[config.mk]
export PLATFORM = asap7
export DESIGN_NAME = usb_tx_scheduler
export DESIGN_NICKNAME = d
export VERILOG_FILES = /design/src/rtl/usb_tx_pkg.sv /design/src/rtl/sched_timer.sv /design/src/rtl/usb_tx_scheduler.sv
export SDC_FILE = /design/constraint.sdc
export NUM_CORES = 1
export LEC_CHECK = 0
export BUFFER_PORTS_ARGS = -buffer_cell BUFx2_ASAP7_75t_R
export CORE_AREA = 2 2 8.2 8.4
export CORNER = BC
export CTS_BUF_LIST = BUFx2_ASAP7_75t_R BUFx4_ASAP7_75t_R BUFx8_ASAP7_75t_R
export DETAILED_ROUTE_END_ITERATION = 6
export DIE_AREA = 0 0 10.2 10.4
export HOLD_SLACK_MARGIN = 3.0
export PLACE_DENSITY_LB_ADDON = 0.12
export RECOVER_POWER = 25
export SETUP_SLACK_MARGIN = 20.0
export SLEW_MARGIN = 20
export SYNTH_ARGS = -nofsm -noshare
export SYNTH_HDL_FRONTEND = slang
export SYNTH_SLANG_ARGS = --single-unit
[constraint.sdc]
# times in ps, capacitances in fF
create_clock -name clk -period 150 [get_ports clk]
set_input_delay 37.5 -clock clk [delete_from_list [all_inputs] [get_ports clk]]
set_output_delay 37.5 -clock clk [all_outputs]
set_load 3 [all_outputs]
[src/rtl/usb_tx_pkg.sv]
// Shared definitions for the USB TX scheduler: packet codes, state encoding,
// command payload and size clamping.
package usb_tx_pkg;

  localparam int unsigned PKT_CODE_W  = 2;
  localparam int unsigned SIZE_W      = 7;
  localparam int unsigned TIMER_W     = 8;
  localparam int unsigned MAX_PAYLOAD = 64;

  localparam logic [PKT_CODE_W-1:0] TXP_IDLE = 2'b00;
  localparam logic [PKT_CODE_W-1:0] TXP_DATA = 2'b01;
  localparam logic [PKT_CODE_W-1:0] TXP_ACK  = 2'b10;
  localparam logic [PKT_CODE_W-1:0] TXP_NACK = 2'b11;

  typedef enum logic [2:0] {
    ST_IDLE,
    ST_ISSUE,
    ST_WAIT_DONE,
    ST_GAP,
    ST_DATA_HOLD
  } sched_state_e;

  // Latched command handed to the TX FSM.
  typedef struct packed {
    logic [PKT_CODE_W-1:0] code;
    logic [SIZE_W-1:0]     size;
  } tx_cmd_t;

  // Payload sizes above the USB full-speed bulk maximum are clamped.
  function automatic logic [SIZE_W-1:0] clamp_size(input logic [SIZE_W-1:0] size);
    return (size > SIZE_W'(MAX_PAYLOAD)) ? SIZE_W'(MAX_PAYLOAD) : size;
  endfunction

endpackage

[src/rtl/sched_timer.sv]
// Clearable saturating cycle counter with terminal-count compare.
//  clk, n_rst : clock, async active-low reset
//  clr        : restart counting from 0 on the next edge
//  term       : terminal count value
//  tc_c       : combinational, high while count == term
module sched_timer
  import usb_tx_pkg::*;
(
  input  logic               clk,
  input  logic               n_rst,
  input  logic               clr,
  input  logic [TIMER_W-1:0] term,
  output logic               tc_c
);

  logic [TIMER_W-1:0] cnt;

  // Counter holds at all-ones instead of wrapping.
  always_ff @(posedge clk or negedge n_rst) begin
    if (!n_rst) begin
      cnt <= '0;
    end else if (clr) begin
      cnt <= '0;
    end else if (cnt != '1) begin
      cnt <= cnt + TIMER_W'(1);
    end
  end

  assign tc_c = (cnt == term);

endmodule

[src/rtl/usb_tx_scheduler.sv]
// USB TX scheduler: arbitrates handshake (ACK/NACK) and DATA requests onto the
// single TX packet path, holds the command while the TX FSM transmits, then
// enforces an inter-packet gap.
//  hs_req/hs_is_nack/hs_ack       : handshake request (level) and accept pulse
//  data_req/data_size/data_ack    : DATA request (level) and accept pulse
//  tx_packet/tx_packet_data_size  : command and latched payload size to the TX FSM
//  tx_busy                        : TX FSM transmitting
//  retry_req                      : host re-send request (USB_TX_RETRY_EN only)
//  sched_busy, tx_error, err_clear: status, sticky error, error clear
// Build option: define USB_TX_RETRY_EN to enable the DATA_HOLD retry window.
module usb_tx_scheduler
  import usb_tx_pkg::*;
#(
  parameter int unsigned GAP_CYCLES    = 16,
  parameter int unsigned START_TIMEOUT = 32,
  parameter int unsigned MAX_RETRY     = 3,
  parameter int unsigned RETRY_WINDOW  = 64
) (
  input  logic                  clk,
  input  logic                  n_rst,
  input  logic                  hs_req,
  input  logic                  hs_is_nack,
  output logic                  hs_ack,
  input  logic                  data_req,
  input  logic [SIZE_W-1:0]     data_size,
  output logic                  data_ack,
  output logic [PKT_CODE_W-1:0] tx_packet,
  output logic [SIZE_W-1:0]     tx_packet_data_size,
  input  logic                  tx_busy,
  input  logic                  retry_req,
  output logic                  sched_busy,
  output logic                  tx_error,
  input  logic                  err_clear
);

  sched_state_e          state_q, state_d;
  tx_cmd_t               cmd_q, cmd_d;
  logic [TIMER_W-1:0]    retry_q, retry_d;
  logic                  accept_hs_c, accept_data_c, set_err_c;
  logic                  timer_clr_c, timer_tc_c;
  logic [TIMER_W-1:0]    timer_term_c;
  logic                  hs_ack_d, data_ack_d, sched_busy_d, tx_error_d;
  logic [PKT_CODE_W-1:0] tx_packet_d;

  sched_timer u_timer (
    .clk   (clk),
    .n_rst (n_rst),
    .clr   (timer_clr_c),
    .term  (timer_term_c),
    .tc_c  (timer_tc_c)
  );

  // Per-state terminal count for the shared timer.
  always_comb begin
    timer_term_c = '1;
    case (state_q)
      ST_ISSUE:     timer_term_c = TIMER_W'(START_TIMEOUT - 1);
      ST_GAP:       timer_term_c = TIMER_W'(GAP_CYCLES - 1);
`ifdef USB_TX_RETRY_EN
      ST_DATA_HOLD: timer_term_c = TIMER_W'(RETRY_WINDOW - 1);
`endif
      default:      ;
    endcase
  end

  // State, command latch and registered outputs.
  always_ff @(posedge clk or negedge n_rst) begin
    if (!n_rst) begin
      state_q    <= ST_IDLE;
      cmd_q      <= '0;
      retry_q    <= '0;
      hs_ack     <= 1'b0;
      data_ack   <= 1'b0;
      tx_packet  <= TXP_IDLE;
      sched_busy <= 1'b0;
      tx_error   <= 1'b0;
    end else begin
      state_q    <= state_d;
      cmd_q      <= cmd_d;
      retry_q    <= retry_d;
      hs_ack     <= hs_ack_d;
      data_ack   <= data_ack_d;
      tx_packet  <= tx_packet_d;
      sched_busy <= sched_busy_d;
      tx_error   <= tx_error_d;
    end
  end

  // Next-state, arbitration and command latch.
  always_comb begin
    state_d       = state_q;
    cmd_d         = cmd_q;
    retry_d       = retry_q;
    accept_hs_c   = 1'b0;
    accept_data_c = 1'b0;
    set_err_c     = 1'b0;
    case (state_q)
      ST_IDLE: begin
        // A stale transfer still on the wire blocks new issues.
        if (!tx_busy) begin
          if (hs_req) begin
            accept_hs_c = 1'b1;
            cmd_d.code  = hs_is_nack ? TXP_NACK : TXP_ACK;
            cmd_d.size  = '0;
            retry_d     = '0;
            state_d     = ST_ISSUE;
          end else if (data_req) begin
            accept_data_c = 1'b1;
            cmd_d.code    = TXP_DATA;
            cmd_d.size    = clamp_size(data_size);
            retry_d       = '0;
            state_d       = ST_ISSUE;
          end
        end
      end
      ST_ISSUE: begin
        if (tx_busy) begin
          state_d = ST_WAIT_DONE;
        end else if (timer_tc_c) begin
          set_err_c = 1'b1;
          state_d   = ST_IDLE;
        end
      end
      ST_WAIT_DONE: begin
        if (!tx_busy) state_d = ST_GAP;
      end
      ST_GAP: begin
        if (timer_tc_c) begin
`ifdef USB_TX_RETRY_EN
          state_d = (cmd_q.code == TXP_DATA) ? ST_DATA_HOLD : ST_IDLE;
`else
          state_d = ST_IDLE;
`endif
        end
      end
      ST_DATA_HOLD: begin
`ifdef USB_TX_RETRY_EN
        if (retry_req) begin
          if (retry_q < TIMER_W'(MAX_RETRY)) begin
            retry_d = retry_q + TIMER_W'(1);
            state_d = ST_ISSUE;
          end else begin
            set_err_c = 1'b1;
            state_d   = ST_IDLE;
          end
        end else if (timer_tc_c) begin
          state_d = ST_IDLE;
        end
`else
        state_d = ST_IDLE;
`endif
      end
      default: state_d = ST_IDLE;
    endcase
  end

  // Output decode from the upcoming state; timer restarts on every state entry.
  always_comb begin
    hs_ack_d     = accept_hs_c;
    data_ack_d   = accept_data_c;
    tx_packet_d  = TXP_IDLE;
    sched_busy_d = (state_d != ST_IDLE);
    tx_error_d   = tx_error;
    timer_clr_c  = (state_d != state_q);
    if (state_d == ST_ISSUE || state_d == ST_WAIT_DONE) tx_packet_d = cmd_d.code;
    if (err_clear) tx_error_d = 1'b0;
    if (set_err_c) tx_error_d = 1'b1;
  end

  assign tx_packet_data_size = cmd_q.size;

`ifndef USB_TX_RETRY_EN
  logic unused_retry;
  assign unused_retry = ^{retry_req, TIMER_W'(MAX_RETRY), TIMER_W'(RETRY_WINDOW)};
`endif

endmodule

==> impl_metrics.tcl, run 1 <==
set metrics [dict create \
    status "finished, violations left" \
    failed_checks "negative setup slack" \
    setup-violations-final 23 \
    swShare_pct 35.3 \
    seq_area_frac_synth_pct 50.3 \
    worst_pin_slew_ps 76.4 \
    die_area_um2 106 \
    rsz0062_at_grt "true" \
    start_util_pct 49.7 \
    cp_top_family "flip-flops" \
    fin_crit_sh_pct 117 \
    wl_um 357 \
    comb_power_share_pct 55.1 \
    netSwitchingPower_uw 360 \
    slew_viol_final 0 \
    path_max_fanout 7 \
    dp_hpwl_um 285 \
    cp_cell_sequence "NOR2x2 -> XNOR2x2 -> OAI21x1 -> OR3x2 -> BUFx6f -> AND3x1" \
    final_cell_mix "BUFx3 (40), DFFASRHQNx1 (25), TIEHIx1 (25)" \
    end_kind "flop" \
    cts_buffer_depth 2 \
    hold_path_class "in2async" \
    vias 1354 \
    critPathMaxStageDelay_ps 62 \
    num_antenna_cells 0 \
    pin_count 28 \
    relSlewSlack_pct 76.1 \
    clkPwrFrac_pct 10.2 \
    ys.warnings.count 1 \
    core_um2 37.9 \
    final_util_pct 68.3 \
    routabilityCongestion 0.514 \
    place_inst 237 \
    grt_pass1_vias 1341 \
    nNetsFinal 224 \
    cts_root_buffer "BUFx2" \
    drtPass1Iterations 3 \
    holdWs_ps 5.89 \
    viasPerCell 5.33 \
    drt_iter0_drc 15 \
    clkSinkCount 25 \
    max_cap_viol_count 0 \
    final_common_cell "BUFx3" \
    syn_avg_cell_area_um2 0.142 \
    path_clk_slew_ps 31 \
    htree_levels 1 \
    worst_slack_ps -26.2 \
    layout.cells.non_filler 254 \
    cts_buffers 3 \
    intPower_uw 660 \
    async_flop_share_pct 100 \
    synth_area_um2 18.8 \
    period_needed_ps 176 \
    synth_top_area_share_pct 50.3 \
    drive_gt1_share_pct 39.9 \
    p_leak_nw 14.7 \
    cts_tree "built" \
    die_y_um 10.4 \
    synth_top_area_cell "DFFASRHQNx1" \
    synth_cell_types 27 \
    critPathLaunchType "flop" \
    grt_max_degree 26 \
    peakVddDrop_mv 11.2 \
    setup_tns_ps -460 \
    insertion_delay_ps 36 \
    powerDensity_nw_per_um2 39400 \
    max_freq_mhz 5680 \
    gr-usage-all-layers_pct 4.26 \
    cp_slowest_cell "DFFASRHQNx1" \
    core.rowCount 23 \
    cp_num_buf_inv 1 \
    p_seq_share_pct 34.6 \
    die_x_um 10.2 \
    crit_required_ps 174 \
    netlist_instances 133 \
    ys_ff_latch 25 \
    drc 0 \
    crit_type "reg2reg" \
    hold_viol_final 0 \
    grt_pass1_wl_um 593 \
    syn_to_final_growth_pct 37.3 \
    synth.area.top_cells "DFFASRHQNx1 (50%), AND3x1 (6.5%), AO21x1 (5.6%)" \
    drtAntennaViolNets 0 \
    grt_overflow 0 \
    clock_skew_ps 3.23 \
    cp.arrival_ps 200 \
    wire_per_inst_um 1.41 \
    io_buffers 26 \
    synth_top_flop_cell "DFFASRHQNx1" \
    fillCellCount 191 \
]
kinds of logic (layout without fill, tap and decap cells):
logic type | Yosys count | after routing | share of synthesized area [%]
and+or+nand+nor | 40 | 40 | 19.7
DFF | 25 | 25 | 50.3
other | 1 | 25 | 0.232
xor gates and xnor gates | 3 | 3 | 2.55
buffers and inverters | 35 | 86 | 11.1
AOI/OAI and AO/OA | 29 | 29 | 16.0
worst paths after layout:
| kind | cells past startpoint | end | slack (ps) | startpoint |
|---|---|---|---|---|
| min in group clk | 3 | cmd_q[7]$_DFF_PN0_ | 11 | hs_is_nack |
| setup reg to reg | 6 | u_timer.cnt[2]$_DFFE_PN0P_ | -26 | state_q[0]$_DFF_PN0_ |
| hold reg to reg | 1 | cmd_q[7]$_DFF_PN0_ | 38 | cmd_q[7]$_DFF_PN0_ |
| max in group asynchronous | 1 | state_q[0]$_DFF_PN0_ | 125 | n_rst |
| setup / recovery | 6 | u_timer.cnt[2]$_DFFE_PN0P_ | -26 | state_q[0]$_DFF_PN0_ |
| hold / removal | 1 | tx_packet_data_size[3]$_DFFE_PN0P_ | 6 | n_rst |
stage by stage:
stage,cell area [um^2],setup WS (ps),power [mW]
floorplan,20.1,-25.6,0.742
global placement,24.2,-24.8,0.832
detailed placement,24.2,-25.7,0.841
CTS,25.6,-26.0,1.02
global route,25.9,-29.1,1.06
finish,25.9,-26.2,1.02
cells in the mapped netlist (4+ instances only):
| master | count |
|---|---|
| AO21x1 | 12 |
| OA21x2 | 4 |
| OAI21x1 | 5 |
| INVx1 | 22 |
| AND4x1 | 4 |
| OR3x1 | 4 |
| AND3x1 | 14 |
| AND2x2 | 4 |
| DFFASRHQNx1 | 25 |
| BUFx2 | 7 |
worst reg2reg max path, stage by stage, from the launching register on:
cell	delay, ps
DFFASRHQNx1	62
NOR2x2	12
XNOR2x2	27
OAI21x1	8
OR3x2	22
BUFx6f	16
AND3x1	17
sequential cells by signal (all words and copies together) (netlist names):
name,flops
u_timer.cnt,8
sched_busy,1
state_q,2
tx_error,1
tx_packet_data_size,7
tx_packet,2
cmd_q,2
data_ack,1
hs_ack,1
repair_timing:
action | CTS | global route
setup endpoints to repair | 38 | 38
pin swaps | 10 | 2
setup buffers | 10 | 2
cloned | 0 | 0
resized for setup | 15 | 0
hold buffers | 0 | 1
hold endpoints to repair | 0 | 1
final cells by class:
class	instances	area, um^2	share of cell area [%]
clock inverter	1	0.0583	0.225
inverter	23	1.04	4.00
timing repair buffer	59	5.25	20.3
clock buffer	3	0.219	0.846
sequential	25	9.48	36.6
tie	25	1.09	4.23
tap	46	1.34	5.19
multi-input combinational	72	7.39	28.6
metal layers:
metal | up-vias | wire (um) | GRT usage [%]
M7 | - | 0 | 0
M2 | 712 | 120 | 8.66
M4 | 18 | 34 | 1.13
M1 | 558 | - | -
M5 | 0 | 18 | 1.81
M3 | 66 | 183 | 9.07
M6 | 0 | 0 | 0
power by group through the flow:
stage,clock network [mW],registers (mW),logic [mW]
2_1_floorplan,0,0.355,0.387
3_3_place_gp,0,0.360,0.472
3_5_place_dp,0,0.361,0.480
4_1_cts,0.106,0.354,0.557
5_1_grt,0.110,0.357,0.589
6_report,0.104,0.353,0.563
No activity file was read; power rests on OpenSTA's default activity.
==> run 2, diff against run 1 <==
--- a/config.mk
+++ b/config.mk
@@ -6,11 +6,11 @@
 export NUM_CORES = 1
 export LEC_CHECK = 0
 export BUFFER_PORTS_ARGS = -buffer_cell BUFx2_ASAP7_75t_R
-export CORE_AREA = 2 2 8.2 8.4
+export CORE_AREA = 1 1 7.2 7.4
 export CORNER = BC
 export CTS_BUF_LIST = BUFx2_ASAP7_75t_R BUFx4_ASAP7_75t_R BUFx8_ASAP7_75t_R
 export DETAILED_ROUTE_END_ITERATION = 6
-export DIE_AREA = 0 0 10.2 10.4
+export DIE_AREA = 0 0 8.2 8.4
 export HOLD_SLACK_MARGIN = 3.0
 export PLACE_DENSITY_LB_ADDON = 0.12
 export RECOVER_POWER = 25
==> impl_metrics.tcl, run 2 (same netlist as run 1, synthesis figures left out) <==
set metrics [dict create \
    status "finished, violations left" \
    failed_checks "negative setup slack" \
    dpl_worst_slack_ps -23.1 \
    critPathMaxStageDelay_ps 53 \
    final_util_pct 69.1 \
    gr-usage-all-layers_pct 6.30 \
    grt_overflow 0 \
    layout.cells.non_filler 259 \
    slew_viol_final 0 \
    drt_iter0_drc 12 \
    nNetsFinal 229 \
    cts_root_buffer "BUFx2" \
    regMostFlops "u_timer.cnt" \
    period_needed_ps 172 \
    start_util_pct 49.3 \
    cp_top_family "simple AND/OR/NAND/NOR gates" \
    crit_required_ps 173 \
    cts_buffers 3 \
    cts_buffer_depth 2 \
    critPathLaunchType "flop" \
    cp_slowest_cell "DFFASRHQNx1" \
    powerDensity_nw_per_um2 40300 \
    cp_cell_sequence "OR4x1 -> NOR2x1 -> NOR3x1 -> XNOR2x2 -> AND3x1" \
    path_clk_slew_ps 31 \
    drc 0 \
    worst_slack_ps -21.5 \
    grt_pass1_vias 1383 \
    die_area_um2 68.9 \
    cp.arrival_ps 195 \
    largest_reg_flops 8 \
    cp_num_buf_inv 0 \
    setup_tns_ps -336 \
    final_common_cell "BUFx3" \
    wire_per_inst_um 1.35 \
    io_buffers 26 \
    drive_gt1_share_pct 41.3 \
    peakVddDrop_mv 13.1 \
    rsz0062_at_grt "true" \
    p_leak_nw 15.2 \
    setup-violations-final 20 \
    die_y_um 8.40 \
    htree_levels 1 \
    regArea_um2 9.48 \
    worst_pin_slew_ps 82.3 \
    vias 1420 \
    die_x_um 8.20 \
    holdWs_ps 6.15 \
    pin_count 28 \
    hold_viol_final 0 \
    drtAntennaViolNets 0 \
    place_inst 237 \
    num_antenna_cells 0 \
    multi_input_area_um2 7.60 \
    end_kind "flop" \
    final_cell_mix "BUFx3 (44), DFFASRHQNx1 (25), TIEHIx1 (25)" \
    wl_um 350 \
    grt_pass1_wl_um 566 \
    max_cap_viol_count 0 \
    insertion_delay_ps 36 \
    routabilityCongestion 0.479 \
    syn_to_final_growth_pct 40.3 \
    dp_hpwl_um 258 \
    cts_tree "built" \
    fin_crit_sh_pct 114 \
    viasPerCell 5.48 \
    path_max_fanout 3 \
    core.rowCount 23 \
    relSlewSlack_pct 74.3 \
    fillCellCount 228 \
    hold_path_class "in2async" \
    clock_skew_ps 3.61 \
    core_um2 38.2 \
    max_freq_mhz 5830 \
    drtPass1Iterations 2 \
    crit_type "reg2reg" \
    clkSinkCount 25 \
    grt_max_degree 26 \
]
==> run 2: layer usage <==
| layer | vias to the layer above | GRT usage [%] | wire, um |
|---|---|---|---|
| M5 | 0 | 2.00 | 15 |
| M2 | 777 | 13.1 | 126 |
| M7 | - | 0 | 0 |
| M6 | 0 | 0 | 0 |
| M4 | 15 | 1.44 | 26 |
| M1 | 570 | - | - |
| M3 | 58 | 14.1 | 182 |
==> run 2: layout make-up <==
| cell class | instances | share of cell area, % |
|---|---|---|
| Sequential cell | 25 | 35.9 |
| Multi-Input combinational cell | 73 | 28.8 |
| Timing Repair Buffer | 63 | 21.1 |
| Tap cell | 46 | 5.08 |
| Tie cell | 25 | 4.14 |
| Inverter | 23 | 3.97 |
| Clock buffer | 4 | 1.10 |
==> run 2: report_power, final <==
group          internal, mW  switching, mW
Combinational         0.349          0.263
Sequential            0.309         0.0339
Clock                0.0359         0.0737
==> run 2: what timing repair did <==
item / 4_1_cts / 5_1_grt
gates cloned: 1 / 0
hold buffers: 0 / 1
endpoints found under the hold margin: 0 / 1
gates resized for setup: 15 / 3
setup buffers: 10 / 6
pin swaps: 10 / 8
endpoints found under the setup margin: 37 / 38
==> run 2: worst paths after layout <==
kind | from | depth (start not counted) | slack (ps) | end
min in group clk | hs_is_nack | 3 | 10 | cmd_q[7]$_DFF_PN0_
hold reg to reg | cmd_q[7]$_DFF_PN0_ | 1 | 39 | cmd_q[7]$_DFF_PN0_
setup reg to reg | u_timer.cnt[6]$_DFFE_PN0P_ | 5 | -22 | u_timer.cnt[2]$_DFFE_PN0P_
max in group asynchronous | n_rst | 1 | 121 | u_timer.cnt[1]$_DFFE_PN0P_
setup / recovery | u_timer.cnt[6]$_DFFE_PN0P_ | 5 | -22 | u_timer.cnt[2]$_DFFE_PN0P_
hold / removal | n_rst | 1 | 6 | state_q[1]$_DFF_PN0_
==> run 2: stage by stage <==
stage | power [mW] | cell area (um^2)
final | 1.06 | 26.4
after global routing | 1.10 | 26.4
after detailed placement | 0.871 | 24.1
after global placement | 0.864 | 24.1
after floorplan | 0.742 | 20.1
after CTS | 1.03 | 25.7
==> run 3, diff against run 2 <==
--- a/config.mk
+++ b/config.mk
@@ -5,12 +5,13 @@
 export SDC_FILE = /design/constraint.sdc
 export NUM_CORES = 1
 export LEC_CHECK = 0
+export ABC_AREA = 1
 export BUFFER_PORTS_ARGS = -buffer_cell BUFx2_ASAP7_75t_R
-export CORE_AREA = 1 1 7.2 7.4
+export CORE_AREA = 1 1 6.7 8.1
 export CORNER = BC
 export CTS_BUF_LIST = BUFx2_ASAP7_75t_R BUFx4_ASAP7_75t_R BUFx8_ASAP7_75t_R
 export DETAILED_ROUTE_END_ITERATION = 6
-export DIE_AREA = 0 0 8.2 8.4
+export DIE_AREA = 0 0 7.7 9.1
 export HOLD_SLACK_MARGIN = 3.0
 export PLACE_DENSITY_LB_ADDON = 0.12
 export RECOVER_POWER = 25
@@ -19,3 +20,4 @@
 export SYNTH_ARGS = -nofsm -noshare
 export SYNTH_HDL_FRONTEND = slang
 export SYNTH_SLANG_ARGS = --single-unit
+export TNS_END_PERCENT = 30
==> impl_metrics.tcl, run 3 <==
set metrics [dict create \
    status "finished, violations left" \
    failed_checks "negative setup slack" \
    max_freq_mhz 5460 \
    insertion_delay_ps 38 \
    cts_buffer_depth 2 \
    io_buffers 26 \
    dp_hpwl_um 258 \
    grt_pass1_wl_um 554 \
    end_kind "flop" \
    drtAntennaViolNets 0 \
    crit_type "reg2reg" \
    drtPass1Iterations 3 \
    seq_area_frac_synth_pct 48.5 \
    dpl_worst_slack_ps -29.5 \
    die_y_um 9.10 \
    powerDensity_nw_per_um2 41700 \
    r2r_start "state_q[0]$_DFF_PN0_" \
    cp_slowest_cell "DFFASRHQNx1" \
    viasPerCell 5.04 \
    regMostFlops "u_timer.cnt" \
    die_area_um2 70.1 \
    clock_skew_ps 3.77 \
    period_needed_ps 183 \
    layout.cells.non_filler 267 \
    largest_reg_flops 8 \
    worst_slack_ps -33.1 \
    wl_um 322 \
    path_clk_slew_ps 33 \
    cpMostUsedCell "NAND2x2" \
    synth_area_um2 19.6 \
    cts_buffers 3 \
    slew_viol_final 0 \
    peakVddDrop_mv 16.6 \
    die_x_um 7.70 \
    htree_levels 1 \
    drive_gt1_share_pct 38.6 \
    r2r_slack_ps -33 \
    relSlewSlack_pct 75.4 \
    core.rowCount 26 \
    start_util_pct 49.1 \
    clkSinkCount 25 \
    cts_tree "built" \
    final_cell_mix "BUFx3 (37), INVx1 (29), DFFASRHQNx1 (25), TIEHIx1 (25), BUFx2 (17)" \
    p_leak_nw 14.8 \
    critPathMaxStageDelay_ps 47 \
    critPathLaunchType "flop" \
    routabilityCongestion 0.485 \
    hold_viol_final 0 \
    synth_cell_types 24 \
    syn_to_final_growth_pct 37.5 \
    wl_m2_um 106 \
    place_inst 261 \
    wl_m4_um 27 \
    cp.arrival_ps 208 \
    rsz0062_at_grt "true" \
    synth_top_flop_cell "DFFASRHQNx1" \
    drc 0 \
    grt_max_degree 26 \
    nNetsFinal 231 \
    async_flop_share_pct 100 \
    worst_pin_slew_ps 78.9 \
    vias 1346 \
    synth_top_cells_by_count "INVx1 (29), DFFASRHQNx1 (25), AND3x1 (12)" \
    crit_required_ps 175 \
    synth.most_common_cell "INVx1" \
    synth_top_area_cell "DFFASRHQNx1" \
    r2r_end "u_timer.cnt[2]$_DFFE_PN0P_" \
    netlist_instances 139 \
    core_um2 39.8 \
    grt_overflow 0 \
    setup-violations-final 22 \
    grt_pass1_vias 1362 \
    fin_crit_sh_pct 122 \
    synth_top_area_share_pct 48.5 \
    max_cap_viol_count 0 \
    cp_cell_sequence "BUFx6f -> NOR2x2 -> XOR2x1 -> NAND2x2 -> OAI21x1 -> NAND2x2 -> NAND2x2 -> AOI21x1" \
    hold_path_class "in2async" \
    cts_root_buffer "BUFx2" \
    drt_iter0_drc 12 \
    gr-usage-all-layers_pct 6.15 \
    syn_avg_cell_area_um2 0.141 \
    synth.area.top_cells "DFFASRHQNx1 (48%), INVx1 (6.5%), AND3x1 (5.4%)" \
    num_antenna_cells 0 \
    m3_length_um 171 \
    ys.warnings.count 1 \
    path_max_fanout 8 \
    final_common_cell "BUFx3" \
    ys_ff_latch 25 \
    r2r_cells 8 \
    pin_count 28 \
    wire_per_inst_um 1.21 \
]
==> run 3: cell count changes in the layout (fill, tap and decap cells not counted), moves of 4 or more <==
cell,previous run,this run
OR3x1,5,0
NAND2x2,0,5
NAND2x1,3,7
XOR2x2,1,6
BUFx3,44,37
NOR2x1,2,9
INVx1,21,29
AOI21x1,3,8
AND4x1,4,0
==> run 3: final cells by class <==
| type | count | area, um^2 |
|---|---|---|
| multi-input combinational | 73 | 8.03 |
| sequential | 25 | 9.48 |
| timing repair buffer | 56 | 4.99 |
| clock buffer | 3 | 0.219 |
| tap | 52 | 1.52 |
| clock inverter | 1 | 0.0875 |
| tie | 25 | 1.09 |
| fill | 221 | 12.9 |
| inverter | 32 | 1.47 |
==> run 3: worst max path at each step <==
| stage | start | end | slack, ps | depth (start not counted) |
|---|---|---|---|---|
| after floorplan | state_q[0]$_DFF_PN0_ | u_timer.cnt[0]$_DFFE_PN0P_ | -39 | 7 |
| after global placement | state_q[0]$_DFF_PN0_ | u_timer.cnt[2]$_DFFE_PN0P_ | -27 | 10 |
| after detailed placement | state_q[0]$_DFF_PN0_ | u_timer.cnt[2]$_DFFE_PN0P_ | -30 | 10 |
| after CTS | state_q[0]$_DFF_PN0_ | u_timer.cnt[2]$_DFFE_PN0P_ | -33 | 8 |
| after global routing | state_q[0]$_DFF_PN0_ | u_timer.cnt[2]$_DFFE_PN0P_ | -41 | 8 |
| final | state_q[0]$_DFF_PN0_ | u_timer.cnt[2]$_DFFE_PN0P_ | -33 | 8 |
==> run 3: logic make-up after synthesis <==
group | count (synthesis) | synth area share (%)
and+or+nand+nor | 41 | 21.1
buffers and inverters | 40 | 10.5
DFF | 25 | 48.5
AOI/OAI and AO/OA | 24 | 13.0
xor gates and xnor gates | 8 | 6.64
other | 1 | 0.224
==> run 3: routing by layer <==
layer / track usage (%) / part of all wire, %
M2: 11.9 / 33
M3: 13.7 / 53
M4: 1.54 / 8.4
M5: 2.54 / 5.0
M6: 0 / 0
M7: 0 / 0
==> run 3: timing repair <==
action                     in CTS  in global routing
resized for setup              14                  1
hold buffers                    0                  0
setup buffers                   2                  0
setup endpoints to repair      36                 36
pin swaps                       4                  1
==> run 3: worst max-delay path, delay by kind of cell, from the launching register on <==
kind	cells	cell delay [ps]
AO/OA/AOI/OAI	2	28
AND/OR/NAND/NOR	4	53
XOR/XNOR	1	22
flip-flops	1	47
buffers and inverters	1	18
==> run 3: power breakdown <==
group          switching, mW  total [mW]  internal (mW)
registers             0.0342       0.343          0.309
clock network         0.0825       0.115         0.0323
logic                  0.341       0.663          0.322
==> run 3: per-stage QoR <==
step | setup TNS (ps) | power [mW] | utilization, % | area, um^2 | hold slack [ps]
after detailed placement | -407 | 0.962 | 65.4 | 26.0 | 46.2
after global placement | -372 | 0.953 | 65.4 | 26.0 | 45.5
after global routing | -657 | 1.16 | 67.5 | 26.9 | 5.76
after CTS | -520 | 1.12 | 67.4 | 26.8 | 6.61
final | -515 | 1.12 | 67.5 | 26.9 | 5.85
after floorplan | -546 | 0.784 | - | 20.6 | 20.6
